<file path="config.mk">
export PLATFORM = ihp-sg13g2
export DESIGN_NAME = peripheral_div
export DESIGN_NICKNAME = d
export VERILOG_FILES = /design/src/rtl/peripheral_div.sv
export SDC_FILE = /design/constraint.sdc
export NUM_CORES = 1
export LEC_CHECK = 0
export ABC_AREA = 1
export BUFFER_PORTS_ARGS = -buffer_cell sg13g2_buf_2
export CORE_AREA = 20 20 192 195
export CTS_CLUSTER_DIAMETER = 150
export DETAILED_ROUTE_END_ITERATION = 6
export DIE_AREA = 0 0 212 215
export PLACE_DENSITY = 0.78
export REMOVE_ABC_BUFFERS = 1
export SETUP_SLACK_MARGIN = 0.1
export SLEW_MARGIN = 20
export SYNTH_ARGS = -nofsm -noshare
export SYNTH_HDL_FRONTEND = slang
export SYNTH_SLANG_ARGS = --single-unit
</file>
<file path="constraint.sdc">
create_clock -name clk -period 5.5 [get_ports clk]
set_clock_uncertainty 0.05 [all_clocks]
set_input_delay 0.275 -clock clk [delete_from_list [all_inputs] [get_ports clk]]
set_output_delay 0.275 -clock clk [all_outputs]
set_load 0.03 [all_outputs]
</file>
<file path="src/rtl/peripheral_div.sv">
// Bus-slave unsigned divider: restoring division, one quotient bit per clock.
// Software loads DIVIDEND/DIVISOR, writes CTRL.start, polls STATUS, reads results.
module peripheral_div #(
  parameter int DIV_W = 32
) (
  input  logic        clk,
  input  logic        resetn,
  input  logic [31:0] d_in,
  input  logic        cs,
  input  logic [31:0] addr,
  input  logic        rd,
  input  logic        wr,
  output logic [31:0] d_out
);

  localparam int CNT_W = (DIV_W > 1) ? $clog2(DIV_W) : 1;
  localparam logic [CNT_W-1:0] LAST = CNT_W'(DIV_W - 1);

  localparam logic [1:0] IDLE = 2'd0;
  localparam logic [1:0] BUSY = 2'd1;
  localparam logic [1:0] DONE = 2'd2;

  logic [1:0]       state_q, state_d;
  logic [DIV_W-1:0] dividend_q, dividend_d;
  logic [DIV_W-1:0] divisor_q, divisor_d;
  logic [DIV_W-1:0] rem_q, rem_d;
  logic [DIV_W-1:0] quo_q, quo_d;
  logic [CNT_W-1:0] cnt_q, cnt_d;
  logic             dz_q, dz_d;
  logic [31:0]      dout_q, dout_d;

  logic             wr_en, rd_en, busy, done, ge;
  logic [2:0]       sel;
  logic [DIV_W:0]   rem_sh, diff, quo_sh;
  logic [31:0]      rdata;
  logic             unused;

  assign wr_en = cs & wr;
  assign rd_en = cs & rd;
  assign sel   = addr[4:2];
  assign busy  = (state_q == BUSY);
  assign done  = (state_q == DONE);

  // Restoring step: shift the next dividend bit into the partial remainder,
  // then subtract the divisor when it fits (compare needs the extra top bit).
  assign rem_sh = {rem_q, quo_q[DIV_W-1]};
  assign diff   = rem_sh - {1'b0, divisor_q};
  assign ge     = (rem_sh >= {1'b0, divisor_q});
  assign quo_sh = {quo_q, ge};

  assign unused = ^{d_in, addr, diff[DIV_W], rem_sh[DIV_W], quo_sh[DIV_W]};

  always_comb begin
    rdata = 32'd0;
    case (sel)
      3'd0:    rdata = 32'(dividend_q);
      3'd1:    rdata = 32'(divisor_q);
      3'd3:    rdata = 32'(quo_q);
      3'd4:    rdata = 32'(rem_q);
      3'd5:    rdata = 32'({dz_q, done, busy});
      default: rdata = 32'd0;
    endcase
  end

  always_comb begin
    state_d    = state_q;
    dividend_d = dividend_q;
    divisor_d  = divisor_q;
    rem_d      = rem_q;
    quo_d      = quo_q;
    cnt_d      = cnt_q;
    dz_d       = dz_q;
    dout_d     = rd_en ? rdata : dout_q;

    if (busy) begin
      rem_d = ge ? diff[DIV_W-1:0] : rem_sh[DIV_W-1:0];
      quo_d = quo_sh[DIV_W-1:0];
      cnt_d = cnt_q + 1'b1;
      if (cnt_q == LAST) state_d = DONE;
    end else if (wr_en) begin
      case (sel)
        3'd0: dividend_d = d_in[DIV_W-1:0];
        3'd1: divisor_d  = d_in[DIV_W-1:0];
        3'd2: begin
          if (d_in[0]) begin
            cnt_d = '0;
            if (divisor_q == '0) begin
              state_d = DONE;
              quo_d   = '1;
              rem_d   = dividend_q;
              dz_d    = 1'b1;
            end else begin
              state_d = BUSY;
              quo_d   = dividend_q;
              rem_d   = '0;
              dz_d    = 1'b0;
            end
          end
        end
        default: ;
      endcase
    end
  end

  always_ff @(posedge clk or negedge resetn) begin
    if (!resetn) begin
      state_q    <= IDLE;
      dividend_q <= '0;
      divisor_q  <= '0;
      rem_q      <= '0;
      quo_q      <= '0;
      cnt_q      <= '0;
      dz_q       <= 1'b0;
      dout_q     <= '0;
    end else begin
      state_q    <= state_d;
      dividend_q <= dividend_d;
      divisor_q  <= divisor_d;
      rem_q      <= rem_d;
      quo_q      <= quo_d;
      cnt_q      <= cnt_d;
      dz_q       <= dz_d;
      dout_q     <= dout_d;
    end
  end

  assign d_out = dout_q;

endmodule

</file>
<file path="ihp-sg13g2_excerpts/config.mk">
# Some lines of ihp-sg13g2/config.mk
# A value set with ?= is a default, which the design's own settings replace.
export DONT_USE_CELLS += \
sg13g2_lgcp_1 \
sg13g2_sighold \
sg13g2_slgcp_1 \
sg13g2_dfrbp_2
export IO_PLACER_V ?= Metal2
export IO_PLACER_H ?= Metal3
export CORE_MARGIN ?= 17.5
export PLACE_DENSITY ?= 0.65
export MIN_ROUTING_LAYER    ?= Metal2
export MAX_ROUTING_LAYER    ?= Metal5
</file>
<file path="ihp-sg13g2_excerpts/tech.lef">
# Some lines of ihp-sg13g2/lef/sg13g2_tech.lef
LAYER Metal1
  TYPE ROUTING ;
  DIRECTION HORIZONTAL ;
  PITCH 0.42 ;
  WIDTH 0.16 ;
END Metal1
LAYER Metal2
  TYPE ROUTING ;
  DIRECTION VERTICAL ;
  PITCH 0.48 ;
  WIDTH 0.20 ;
END Metal2
LAYER Metal3
  TYPE ROUTING ;
  DIRECTION HORIZONTAL ;
  PITCH 0.42 ;
  WIDTH 0.20 ;
END Metal3
LAYER Metal4
  TYPE ROUTING ;
  DIRECTION VERTICAL ;
  PITCH 0.48 ;
  WIDTH 0.20 ;
END Metal4
LAYER Metal5
  TYPE ROUTING ;
  DIRECTION HORIZONTAL ;
  PITCH 0.42 ;
  WIDTH 0.20 ;
END Metal5
# Some lines of ihp-sg13g2/lef/sg13g2_stdcell.lef
SITE CoreSite
  CLASS CORE ;
  SIZE 0.48 BY 3.78 ;
END CoreSite
</file>
<file path="ihp-sg13g2_excerpts/setRC.tcl">
# Some lines of ihp-sg13g2/setRC.tcl
# kohm/um and pF/um, for estimates until the routed wires are extracted.
set_layer_rc -layer Metal2 -resistance 2.53519E-03 -capacitance 1.69121E-04
set_layer_rc -layer Metal3 -resistance 1.54329E-03 -capacitance 1.82832E-04
set_layer_rc -layer Metal4 -resistance 6.31424E-04 -capacitance 1.66454E-04
set_layer_rc -layer Metal5 -resistance 6.84051E-04 -capacitance 8.57431E-05
set_wire_rc -signal -resistance 2.07259E-03 -capacitance 1.73072E-04
set_wire_rc -clock -resistance 2.48603E-03 -capacitance 1.44812E-04
</file>
<file path="ihp-sg13g2_excerpts/cells.lib">
/* Excerpt of the cell library that the flow read, with its values unchanged. It holds, for a
   selection of cell families, the type with the most instances after synthesis of run 1. Some cells
   of the worst setup path after synthesis of run 1 are included. Delay tables are given for some
   arcs of that path, cut to the rows and columns near its slews and loads. Other cells, attributes
   and tables are omitted. */
/* ihp-sg13g2/lib/sg13g2_stdcell_typ_1p20V_25C.lib */
library (sg13g2_stdcell_typ_1p20V_25C) {
  delay_model : table_lookup;
  capacitive_load_unit (1,pf);
  leakage_power_unit : "1pW";
  time_unit : "1ns";
  voltage_unit : "1V";
  nom_temperature : 25;
  nom_voltage : 1.2;
  operating_conditions (sg13g2_stdcell_typ_1p20V_25C) {
    process : 1;
    temperature : 25;
    voltage : 1.2;
  }
  lu_table_template (TIMING_DELAY_7x7ds1) {
    variable_1 : input_net_transition;
    variable_2 : total_output_net_capacitance;
  }
  cell (sg13g2_dfrbpq_1) {
    area : 48.9888;
    cell_leakage_power : 510.516;
    pin (Q) {
      direction : "output";
      function : "IQ";
    }
    pin (CLK) {
      direction : "input";
      capacitance : 0.00276968;
      rise_capacitance : 0.00296935;
      fall_capacitance : 0.00253673;
    }
    pin (D) {
      direction : "input";
      capacitance : 0.00141962;
      rise_capacitance : 0.00140953;
      fall_capacitance : 0.00142972;
    }
    pin (RESET_B) {
      direction : "input";
      capacitance : 0.00508666;
      rise_capacitance : 0.00509659;
      fall_capacitance : 0.00507838;
    }
    ff (IQ,IQN) {
      clear : "RESET_B'";
      clocked_on : "CLK";
      next_state : "D";
    }
  }
  cell (sg13g2_inv_1) {
    area : 5.4432;
    cell_leakage_power : 63.0032;
    pin (Y) {
      direction : "output";
      function : "!(A)";
    }
    pin (A) {
      direction : "input";
      capacitance : 0.00286745;
      rise_capacitance : 0.0029192;
      fall_capacitance : 0.00281571;
    }
  }
  cell (sg13g2_inv_8) {
    area : 18.144;
    pin (Y) {
      direction : "output";
      function : "!(A)";
      timing () {
        related_pin : "A";
        timing_sense : negative_unate;
        timing_type : combinational;
        cell_rise (TIMING_DELAY_7x7ds1) {
          index_1 ("0.0966, 0.174");
          index_2 ("0.001, 0.1872, 0.312");
          values ( \
            "0.0300496, 0.127015, 0.172225", \
            "0.0366033, 0.160663, 0.211124" \
          );
        }
      }
    }
    pin (A) {
      direction : "input";
      capacitance : 0.0224507;
      rise_capacitance : 0.0228521;
      fall_capacitance : 0.0220493;
    }
  }
  cell (sg13g2_nand2_1) {
    area : 7.2576;
    cell_leakage_power : 81.2456;
    pin (Y) {
      direction : "output";
      function : "!(A*B)";
      timing () {
        related_pin : "A";
        timing_sense : negative_unate;
        timing_type : combinational;
        cell_rise (TIMING_DELAY_7x7ds1) {
          index_1 ("0.0186, 0.0966");
          index_2 ("0.001, 0.0234");
          values ( \
            "0.022718, 0.0868603", \
            "0.0437056, 0.129513" \
          );
        }
      }
    }
    pin (A) {
      direction : "input";
      capacitance : 0.00288593;
      rise_capacitance : 0.00292764;
      fall_capacitance : 0.00284422;
    }
    pin (B) {
      direction : "input";
      capacitance : 0.00297812;
      rise_capacitance : 0.00309603;
      fall_capacitance : 0.0028602;
    }
  }
  cell (sg13g2_nor2_1) {
    area : 7.2576;
    cell_leakage_power : 82.9235;
    pin (Y) {
      direction : "output";
      function : "!(A+B)";
    }
    pin (A) {
      direction : "input";
      capacitance : 0.00304068;
      rise_capacitance : 0.00301218;
      fall_capacitance : 0.00306918;
    }
    pin (B) {
      direction : "input";
      capacitance : 0.00291906;
      rise_capacitance : 0.00299277;
      fall_capacitance : 0.00284534;
    }
  }
  cell (sg13g2_nor2b_2) {
    area : 12.7008;
    pin (Y) {
      direction : "output";
      function : "!(A+!B_N)";
      timing () {
        related_pin : "A";
        timing_sense : negative_unate;
        timing_type : combinational;
        cell_fall (TIMING_DELAY_7x7ds1) {
          index_1 ("0.0186, 0.0966, 0.174");
          index_2 ("0.001, 0.0468");
          values ( \
            "0.0200522, 0.0762119", \
            "0.0392955, 0.122412", \
            "0.0494213, 0.157155" \
          );
        }
      }
    }
    pin (A) {
      direction : "input";
      capacitance : 0.00567165;
      rise_capacitance : 0.00582798;
      fall_capacitance : 0.00551533;
    }
    pin (B_N) {
      direction : "input";
      capacitance : 0.00268047;
      rise_capacitance : 0.00272502;
      fall_capacitance : 0.00263592;
    }
  }
  cell (sg13g2_o21ai_1) {
    area : 9.072;
    pin (Y) {
      direction : "output";
      function : "!((A1+A2)*B1)";
      timing () {
        related_pin : "A2";
        timing_sense : negative_unate;
        timing_type : combinational;
        cell_rise (TIMING_DELAY_7x7ds1) {
          index_1 ("0.0186, 0.0966, 0.174");
          index_2 ("0.001, 0.0234");
          values ( \
            "0.0584838, 0.216364", \
            "0.0878974, 0.251992", \
            "0.108542, 0.286795" \
          );
        }
      }
    }
    pin (A1) {
      direction : "input";
      capacitance : 0.00337155;
      rise_capacitance : 0.00346418;
      fall_capacitance : 0.00327892;
    }
    pin (A2) {
      direction : "input";
      capacitance : 0.0033406;
      rise_capacitance : 0.00352754;
      fall_capacitance : 0.00315366;
    }
    pin (B1) {
      direction : "input";
      capacitance : 0.00320963;
      rise_capacitance : 0.00329962;
      fall_capacitance : 0.00311964;
    }
  }
}
</file>
-- Cells and area after synthesis of run 1, for the excerpt's cell types
- cells by type (library cell ; number ; area of all instances (um^2)):
    nand2_1 ; 188 ; 1364.4
    inv_1 ; 174 ; 947.1
    dfrbpq_1 ; 168 ; 8230.1
    nor2_1 ; 154 ; 1117.7
    o21ai_1 ; 132 ; 1197.5
    nor2b_2 ; 2 ; 25.4
    inv_8 ; 1 ; 18.1
    other types (24) ; 442 ; 4450.5
    total ; 1261 ; 17350.8

-- Slew, load and delay along the worst setup path after synthesis of run 1
No wires, ideal clock.
- path kind: reg2reg
- clock arrival at the launching flip-flop: 0.0000 ns
- arc by arc (library cell ; arc ; edge in and out ; input transition (ns) ; fanout ; load (pF) ; arc delay (ns) ; arrival at the output (ns)):
    dfrbpq_1 ; CLK to Q ; rise to rise ; 0.0000 ; 5 ; 0.0169 ; 0.1935 ; 0.1935
    xnor2_1 ; A to Y ; rise to rise ; 0.0782 ; 2 ; 0.0050 ; 0.1088 ; 0.3024
    nor2b_2 ; B_N to Y ; rise to rise ; 0.0785 ; 2 ; 0.0088 ; 0.1310 ; 0.4334
    nor2b_2 ; A to Y ; rise to fall ; 0.0591 ; 3 ; 0.0110 ; 0.0454 ; 0.4788
    o21ai_1 ; A2 to Y ; fall to rise ; 0.0352 ; 2 ; 0.0056 ; 0.0976 ; 0.5764
    nand3_1 ; A to Y ; rise to fall ; 0.0948 ; 2 ; 0.0058 ; 0.1001 ; 0.6765
    nand2_1 ; A to Y ; fall to rise ; 0.0831 ; 2 ; 0.0059 ; 0.0580 ; 0.7345
    nand3_1 ; A to Y ; rise to fall ; 0.0466 ; 2 ; 0.0077 ; 0.0953 ; 0.8298
    nand2_2 ; A to Y ; fall to rise ; 0.0936 ; 2 ; 0.0059 ; 0.0478 ; 0.8776
    nand3_1 ; A to Y ; rise to fall ; 0.0371 ; 2 ; 0.0077 ; 0.0918 ; 0.9694
    nand2_2 ; A to Y ; fall to rise ; 0.0935 ; 2 ; 0.0056 ; 0.0473 ; 1.0167
    nand3_1 ; A to Y ; rise to fall ; 0.0366 ; 2 ; 0.0084 ; 0.0957 ; 1.1124
    [... 13 more ...] ; - ; - ; - ; - ; - ; - ; -
    nand2_2 ; A to Y ; rise to fall ; 0.0482 ; 1 ; 0.0055 ; 0.0464 ; 1.9384
    nand2_2 ; A to Y ; fall to rise ; 0.0345 ; 2 ; 0.0108 ; 0.0394 ; 1.9778
    nand2_2 ; A to Y ; rise to fall ; 0.0440 ; 1 ; 0.0055 ; 0.0451 ; 2.0229
    nand2_2 ; A to Y ; fall to rise ; 0.0343 ; 3 ; 0.0139 ; 0.0442 ; 2.0671
    nand2_2 ; A to Y ; rise to fall ; 0.0481 ; 1 ; 0.0028 ; 0.0400 ; 2.1071
    nand3_1 ; A to Y ; fall to rise ; 0.0271 ; 1 ; 0.0039 ; 0.0366 ; 2.1437
    buf_4 ; A to X ; rise to rise ; 0.0441 ; 5 ; 0.0174 ; 0.0980 ; 2.2417
    nand2_2 ; A to Y ; rise to fall ; 0.0357 ; 7 ; 0.0390 ; 0.1197 ; 2.3614
    inv_8 ; A to Y ; fall to rise ; 0.1258 ; 6 ; 0.0466 ; 0.0588 ; 2.4202
    buf_16 ; A to X ; rise to rise ; 0.0484 ; 10 ; 0.0301 ; 0.0762 ; 2.4964
    nand3_1 ; A to Y ; rise to fall ; 0.0229 ; 1 ; 0.0030 ; 0.0573 ; 2.5536
    a22oi_1 ; B2 to Y ; fall to rise ; 0.0542 ; 1 ; 0.0014 ; 0.0640 ; 2.6176
- data arrival time: 2.6176 ns
- required time: 5.3226 ns
- path slack: 2.7050 ns

==> impl_metrics.yaml, run 1 <==
yosys:
  synth.area.top_cells: "dfrbpq_1, nand2_1, o21ai_1"
  syn_area_sq_mm: 0.0174
  ys.flop_type: "dfrbpq_1"
  ys_seq_elements: 168
  synth_top_cell_by_area: "dfrbpq_1"
  yosysUniqueCellTypes: 31
  syn_area_per_cell_sq_um: 13.8
  synth_top_area_share_pct: 47.4
  synthTopCellsByCount: "nand2_1, inv_1, dfrbpq_1"
  post-synth-top-count-cell: "nand2_1"
  syn_inst: 1261
  yosysSeqAreaShare_pct: 47.4
  ys_warn_count: 1
routing:
  viasPerCell: 6.47
  drt_first_pass_iters: 4
  wl_per_cell_microns: 26.3
  ant_nets: 0
  drc_errors: 0
  drt_iter0_drc: 526
  vias: 9221
  routed_wl_microns: 37500
cts:
  cts.clk_slew.worst_paths_ns: 0.03
  clockBufferDepth: 3
  numClockSinks: 168
  postCtsSetupBuffers: 0
  worstSkewPairLatency_ns: 0.38
  cts_buffers: 49
  cts_tree: "done"
  cts.root.buffer_cell: "buf_8"
  cts-hold-fix-buffers: 0
  h-tree-depth: 5
  cts_resized: 0
final_layout:
  drive_above_1_share_pct: 10.2
  final_util_pct: 67.4
  antenna_cells: 0
  area_growth_pct: 13.5
  nNetsFinal: 1489
  nFillCells: 1484
worst_setup_path:
  arrival_ns: 3.87
  end_kind: "flip-flop"
  worst_path_most_repeated_cell: "nand2_2"
  cp_max_fo: 8
  r2r-end: "rem_q[24]"
  crit_required_ns: 5.69
  critical_path_buf_inv_count: 3
  critical_path_class: "reg2reg"
  crit_slowest_cell: "dfrbpq_1"
  r2r_cells: 36
  cp_slowest_stage_delay_ns: 0.25
  cpLargestDelayFamily: "simple AND/OR/NAND/NOR gates"
  cp-start-kind: "flip-flop"
  r2r_slack_ns: 1.82
  r2r_start: "divisor_q[2]"
die:
  die_w_microns: 212
  die_y_microns: 215
  core_sq_mm: 0.0292
  initial_utilization_pct: 59.4
  io-pin-count: 101
  core.rowCount: 45
  nWellTaps: 0
  dieArea_sq_mm: 0.0456
sta:
  min_period_ns: 3.68
  worst_slack_ns: 1.82
  slew_headroom_pct: 84.0
  fin_crit_sh_pct: 66.9
  worstMarginPinSlew_ns: 0.402
  final_max_slew_viol_count: 0
  setup_viol: 0
  hold_ws_ns: 0.0405
  clock.fmax_mhz: 272
  tns_ns: 0
  drv_fanout: 1
  hold_viol: 0
  rsz0062_at_grt: "no"
global_routing:
  grt_overflow_total: 0
  grt_max_degree: 17
  grt_pass1_vias: 8879
  grt_pass1_wl_microns: 58500
  antenna_found_initial: 0
  globalRouteTotalUtil_pct: 11.0
power:
  ir_drop_v: 0.00274
  p_leak_uw: 0.708
  power.density_mw_per_mm2: 242
  power_uw: 4770
job:
  maxCapViolCount: 0
placed_design:
  dp_slack_ns: 1.88
  gp_congestion: 0.496
  dp_hpwl_microns: 28400
  port_buffers: 71
outcome:
  violations: "fanout limit"
  outcome: "complete, but fails checks"
hold_path:
  min_path_type: "in2async"
## through the flow
stage / instance area (sq um) / instances
floorplan: 16700 / 1189
global placement: 18100 / 1369
detailed placement: 18100 / 1369
CTS: 19700 / 1426
global route: 19700 / 1426
finish: 19700 / 1426
## cell families (layout without fill, tap and decap cells)
kind of cell	Yosys count	after routing	share of synthesized area (%)
AND/OR/NAND/NOR	490	490	22.5
AO/OA/AOI/OAI	332	332	18.8
buffers and inverters	249	414	9.37
flip-flops	168	168	47.4
XOR/XNOR	22	22	1.84
## worst max-delay path by stage
| stage | from | to | slack, ns | depth (start not counted) |
|---|---|---|---|---|
| floorplan | state_q[0] | rem_q[11] | 1.84 | 8 |
| global placement | divisor_q[2] | rem_q[28] | 1.99 | 36 |
| detailed placement | divisor_q[2] | rem_q[24] | 1.88 | 36 |
| CTS | divisor_q[2] | rem_q[24] | 1.85 | 36 |
| global route | divisor_q[2] | rem_q[24] | 1.48 | 36 |
| finish | divisor_q[2] | rem_q[24] | 1.82 | 36 |
## state kept, by name (all words and copies together), names as in the netlist
name        count
rem_q          32
dividend_q     32
d_out          32
cnt_q           5
state_q         2
divisor_q      32
dz_q            1
quo_q          32
## placed cells by master, fill, tap and decap left out, types with 15 or more instances in the layout
cell type and count:
dfrbpq_1 168, nor2b_1 21, xnor2_1 16, nand2_2 18, nand2_1 188, nor2_1 154, buf_2 71, nor4_1 18
a21o_1 19, buf_16 16, a21oi_1 110, buf_1 109, buf_8 33, nand3_1 55, a221oi_1 15, o21ai_1 132
inv_1 182, a22oi_1 55
## cell type report
class	count	area [sq um]	share of cell area [%]
Clock buffer	49	1500	7.64
Clock inverter	8	43.5	0.221
Inverter	177	980	4.98
Multi-Input combinational cell	844	7500	38.1
Sequential cell	168	8230	41.8
Timing Repair Buffer	180	1440	7.29
## worst register-to-register path, delay by kind of cell (launching register included)
kind,cells,stage delay [ns]
AO/OA/AOI/OAI,2,0.20
buffers and inverters,3,0.42
flip-flops,1,0.25
AND/OR/NAND/NOR,30,2.49
XOR/XNOR,1,0.13
## report_power, final
| group | switching [uW] | total, uW | internal, uW |
|---|---|---|---|
| registers | 200 | 2340 | 2140 |
| clock network | 406 | 1270 | 867 |
| logic | 722 | 1160 | 440 |
| total | 1330 | 4770 | 3440 |
## routing by layer
layer | wire (microns) | track usage (%) | part of all wire (%)
Metal2 | 18400 | 27.5 | 49
Metal3 | 16500 | 17.2 | 44
Metal4 | 2570 | 0.742 | 6.9
Metal5 | 63 | 0 | 0.17
(Power assumes the default switching activity.)
==> inputs of run 2 (changes only) <==
Settings changed: CORE_AREA 20 20 192 195 to 20 20 201 204, DIE_AREA 0 0 212 215 to 0 0 221 224, PLACE_DENSITY 0.78 to 0.74.
Clock period 5.5 ns to 3.3 ns, I/O delays scaled along.
==> run 2 against run 1 <==
Against the previous run:
- the flow finishes with violations (fanout limit, setup timing)
- highest routed layer unchanged
- maximum frequency is 3.3% lower
- via count is 9.1% higher
- critical endpoint is now rem_q[7]
- setup slack worse by 2.3 ns
- routed wire length grew 15%
- critical path type unchanged
==> impl_metrics.yaml, run 2 (synthesized netlist as in run 1, its figures left out) <==
die:
  dieArea_sq_mm: 0.0495
  die_y_microns: 224
  io-pin-count: 101
  die_w_microns: 221
  nWellTaps: 0
  initial_utilization_pct: 54.1
  core.rowCount: 47
  core_sq_mm: 0.0321
routing:
  wl_per_cell_microns: 27.2
  drt_first_pass_iters: 5
  vias: 10100
  ant_nets: 0
  routed_wl_microns: 43000
  drt_iter0_drc: 737
  viasPerCell: 6.37
  drc_errors: 0
placed_design:
  postPlaceCellArea_sq_mm: 0.0182
  port_buffers: 71
  gp_congestion: 0.495
  dp_hpwl_microns: 28900
job:
  maxCapViolCount: 0
final_layout:
  drive_above_1_share_pct: 15.2
  final_util_pct: 67.9
  antenna_cells: 0
  layout_common_cells: "buf_1, inv_1, nand2_1"
  nNetsFinal: 1642
  area_growth_pct: 25.5
  final_common_cell: "buf_1"
  finalInstanceArea_sq_mm: 0.0218
sta:
  hold_viol: 0
  clock.fmax_mhz: 263
  drv_fanout: 1
  worst_slack_ns: -0.505
  slew_headroom_pct: 86.1
  tns_ns: -3.64
  min_period_ns: 3.81
  rsz0062_at_grt: "yes"
  final_max_slew_viol_count: 0
  fin_crit_sh_pct: 115
  setup_viol: 32
  worstMarginPinSlew_ns: 0.349
  hold_ws_ns: 0.0831
worst_setup_path:
  r2r_slack_ns: -0.51
  arrival_ns: 4.01
  cp_slowest_stage_delay_ns: 0.19
  end_kind: "flip-flop"
  crit_required_ns: 3.51
  cp_max_fo: 2
  worst_path_most_repeated_cell: "buf_1"
  critical_path_class: "reg2reg"
  crit_slowest_cell: "dfrbpq_2"
  cp-start-kind: "flip-flop"
global_routing:
  busiest_layer: "Metal2"
  globalRouteTotalUtil_pct: 10.9
  grt_util_metal4_pct: 0.927
  grt_pass1_wl_microns: 63200
  grt_overflow_total: 0
  gr-usage-metal3_pct: 17.0
  grt_max_degree: 17
  grt.metal2_usage_pct: 26.8
  grt_pass1_vias: 9468
  antenna_found_initial: 0
hold_path:
  min_path_type: "in2reg"
cts:
  cts_tree: "done"
  worstSkewPairLatency_ns: 0.39
  cts.root.buffer_cell: "buf_8"
  h-tree-depth: 5
  numClockSinks: 168
  cts_buffers: 49
  cts.clk_slew.worst_paths_ns: 0.03
  clockBufferDepth: 3
outcome:
  outcome: "complete, but fails checks"
  violations: "fanout limit, setup timing"
power:
  ir_drop_v: 0.00784
  power.density_mw_per_mm2: 404
  p_leak_uw: 0.808
[run 2: what timing repair did]
item,4_1_cts,5_1_grt
pin swaps,5,26
endpoints found under the hold margin,66,0
resized for setup,7,106
hold buffers,33,0
endpoints found under the setup margin,28,33
setup buffers,76,39
[run 2: final timing paths]
kind                                 from        endpoint  cells past startpoint
max                          divisor_q[2]        rem_q[7]                     42
min                                    rd        d_out[3]                      4
max reg2reg                  divisor_q[2]        rem_q[7]                     42
min reg2reg                dividend_q[25]  dividend_q[25]                      2
max in group asynchronous          resetn        d_out[3]                      6
min in group asynchronous          resetn       d_out[21]                      2
[run 2: power by group]
part           total (uW)  switching [uW]  internal [uW]
Clock                2130             682           1450
Combinational        2750            1580           1180
Sequential           3910             340           3570
Total                8790            2600           6190
[run 2: metrics by stage]
step           total power, uW  cells  worst slack, ns
6_report                  8790   1579           -0.505
5_1_grt                   9170   1579           -0.601
4_1_cts                   8250   1540            0.103
3_5_place_dp              5820   1374            0.102
3_3_place_gp              5750   1374            0.187
2_1_floorplan             5250   1189           -0.363
[run 2: layout make-up]
class	count	area, sq um
inverters	177	1000
clock inverters	8	43.5
repair buffers	333	3260
clock buffers	49	1500
multi-input cells	844	7730
fillers	1510	10300
flip-flops and latches	168	8240
[run 2: worst max-delay path: cells and delay by family (launching register included)]
kind | cells | cell delay [ns]
AOI/OAI and AO/OA | 3 | 0.31
xor gates and xnor gates | 1 | 0.11
buffers and inverters | 32 | 2.36
DFF | 1 | 0.19
and+or+nand+nor | 6 | 0.66
[run 2: routing by layer]
metal   part of all wire (%)  wire (microns)
Metal2                    48           20700
Metal3                    42           18000
Metal4                   9.8            4200
Metal5                  0.16              67
==> inputs of run 3 (changes only) <==
Settings changed: ABC_AREA 1 to 0, CORE_AREA 20 20 201 204 to 20 20 208 211, DIE_AREA 0 0 221 224 to 0 0 228 231.
==> run 3 against run 2 <==
Against the previous run:
- the flow finishes with violations (fanout limit)
- combinational power is 6% lower
- total power is 0.88% higher
- area after synthesis is 9.9% higher
- maximum frequency is 42% higher
==> impl_metrics.yaml, run 3 <==
cts:
  cts_buffers: 49
  postCtsSetupBuffers: 0
  cts.clk_slew.worst_paths_ns: 0.03
  cts_tree: "done"
  cts.root.buffer_cell: "buf_8"
  numClockSinks: 168
  clockBufferDepth: 3
  worstSkewPairLatency_ns: 0.38
  h-tree-depth: 5
yosys:
  yosysUniqueCellTypes: 33
  post-synth-top-count-cell: "dfrbpq_1"
  synth_comb_area_leader: "simple AND/OR/NAND/NOR gates"
  syn_area_per_cell_sq_um: 16.1
  synthMuxAreaShare_pct: 12.6
  synthTopCellsByCount: "dfrbpq_1, mux2_1, o21ai_1"
  syn_inst: 1181
  ys_warn_count: 1
  synth_top_area_share_pct: 43.2
  yosysSeqAreaShare_pct: 43.2
  ys.flop_type: "dfrbpq_1"
  synth.area.top_cells: "dfrbpq_1, mux2_1, o21ai_1"
  syn_area_sq_mm: 0.0191
  yosys.area_share.simple_pct: 17.9
  synth_top_cell_by_area: "dfrbpq_1"
  ys_seq_elements: 168
  synth-compound-area-share_pct: 15.9
  synth_xor_xnor_area_share_pct: 3.35
worst_setup_path:
  cp-start-kind: "flip-flop"
  cp_slowest_stage_delay_ns: 0.44
  crit_chain: "nand2b_1 -> a21oi_2 -> a21oi_2 -> o21ai_1 -> a221oi_1 -> nor3_2 -> a221oi_1 -> o21ai_1 -> buf_1 -> o21ai_1 -> mux2_1"
  end_kind: "flip-flop"
  arrival_ns: 2.89
  worst_path_most_repeated_cell: "o21ai_1"
  cp_max_fo: 8
  crit_slowest_cell: "o21ai_1"
  critical_path_class: "reg2reg"
  crit_required_ns: 3.51
power:
  p_int_uw: 6280
  power_frac_clock_pct: 24.1
  p_comb_share_pct: 29.2
  sw_frac_of_total_pct: 29.1
  power.density_mw_per_mm2: 412
  p_leak_uw: 0.970
  power.switching_uw: 2580
  power_uw: 8860
  ir_drop_v: 0.0226
  p_seq_share_pct: 46.7
final_layout:
  area_growth_pct: 12.9
  nNetsFinal: 1401
  antenna_cells: 0
  final_common_cell: "dfrbpq_1"
  layout_common_cells: "dfrbpq_1, mux2_1, o21ai_1"
  drive_above_1_share_pct: 10.3
  final_cell_count_no_fill: 1338
  final_util_pct: 61.9
routing:
  drt_first_pass_iters: 5
  drc_errors: 0
  viasPerCell: 6.89
  vias: 9225
  routed_wl_microns: 40300
  drt_iter0_drc: 586
  wl_per_cell_microns: 30.1
  metal2Wirelength_microns: 20000
  dr_wl_metal3_microns: 18800
  ant_nets: 0
  dr_wl_metal4_microns: 1420
die:
  core_sq_mm: 0.0348
  die_w_microns: 228
  core.rowCount: 49
  nWellTaps: 0
  die_y_microns: 231
  dieArea_sq_mm: 0.0527
  initial_utilization_pct: 54.8
  io-pin-count: 101
sta:
  tns_ns: 0
  worstMarginPinSlew_ns: 0.712
  rsz0062_at_grt: "no"
  final_max_slew_viol_count: 0
  slew_headroom_pct: 71.6
  hold_viol: 0
  worst_slack_ns: 0.616
  setup_viol: 0
  drv_fanout: 1
  min_period_ns: 2.68
  clock.fmax_mhz: 373
  fin_crit_sh_pct: 81.3
global_routing:
  grt_overflow_total: 0
  antenna_found_initial: 0
  grt_pass1_wl_microns: 62300
  grt_pass1_vias: 9138
  globalRouteTotalUtil_pct: 10.0
  grt_max_degree: 17
job:
  maxCapViolCount: 0
outcome:
  outcome: "complete, but fails checks"
  violations: "fanout limit"
placed_design:
  dp_hpwl_microns: 30800
  port_buffers: 71
  gp_congestion: 0.513
  dp_slack_ns: 0.675
  place_inst: 1249
hold_path:
  min_path_type: "in2async"
run 3: repair_timing:
action,CTS,global route
endpoints found under the setup margin,0,0
endpoints found under the hold margin,64,0
hold buffers,32,0
gates resized for setup,0,0
run 3: area by class of cell:
type | count | area, sq um
clock buffer | 49 | 1500
multi-input combinational | 852 | 9490
inverter | 41 | 223
fill | 1762 | 13200
timing repair buffer | 220 | 2030
clock inverter | 8 | 43.5
sequential | 168 | 8230
run 3: power groups by stage:
stage          clock [uW]  sequential [uW]  combinational [uW]
3_3_place_gp            0             4130                2460
4_1_cts              2140             4120                2560
5_1_grt              2230             4200                2840
2_1_floorplan           0             4070                1880
6_report             2140             4140                2590
3_5_place_dp            0             4140                2520
run 3: per-layer routing:
| layer | up-vias | share of wire [%] | global-route usage, % |
|---|---|---|---|
| Metal5 | - | 0.15 | 0 |
| Metal4 | 7 | 3.5 | 0.107 |
| Metal3 | 262 | 47 | 16.8 |
| Metal2 | 4330 | 50 | 23.9 |
| Metal1 | 4626 | - | - |
run 3: final timing paths:
path	start	endpoint	slack, ns	cells past startpoint
min in group clk	rd	d_out[21]	0.14	3
min reg2reg	d_out[20]	d_out[20]	0.23	2
min	resetn	rem_q[11]	0.01	1
max	quo_q[31]	rem_q[7]	0.62	11
max reg2reg	quo_q[31]	rem_q[7]	0.62	11
max in group asynchronous	resetn	divisor_q[28]	2.21	5
run 3: through the flow:
stage	cell area [sq um]	hold WS [ns]
final	21500	0.0146
after global routing	21500	0.00406
after CTS	21500	0.0111
after detailed placement	19400	0.226
after global placement	19400	0.221
after floorplan	17900	0.211
run 3: cells by family (layout without fill, tap and decap cells):
family          count (synthesis)  in the layout
simple gates                  391            391
compound gates                285            285
flops                         168            168
buf+inv                       161            318
mux                           132            132
xor+xnor                       44             44
run 3: critical path, delay by kind of cell (launching register included):
kind / cells / cell delay (ns)
and+or+nand+nor: 2 / 0.47
buffers and inverters: 1 / 0.29
muxes: 1 / 0.12
DFF: 1 / 0.26
AOI/OAI and AO/OA: 7 / 1.36
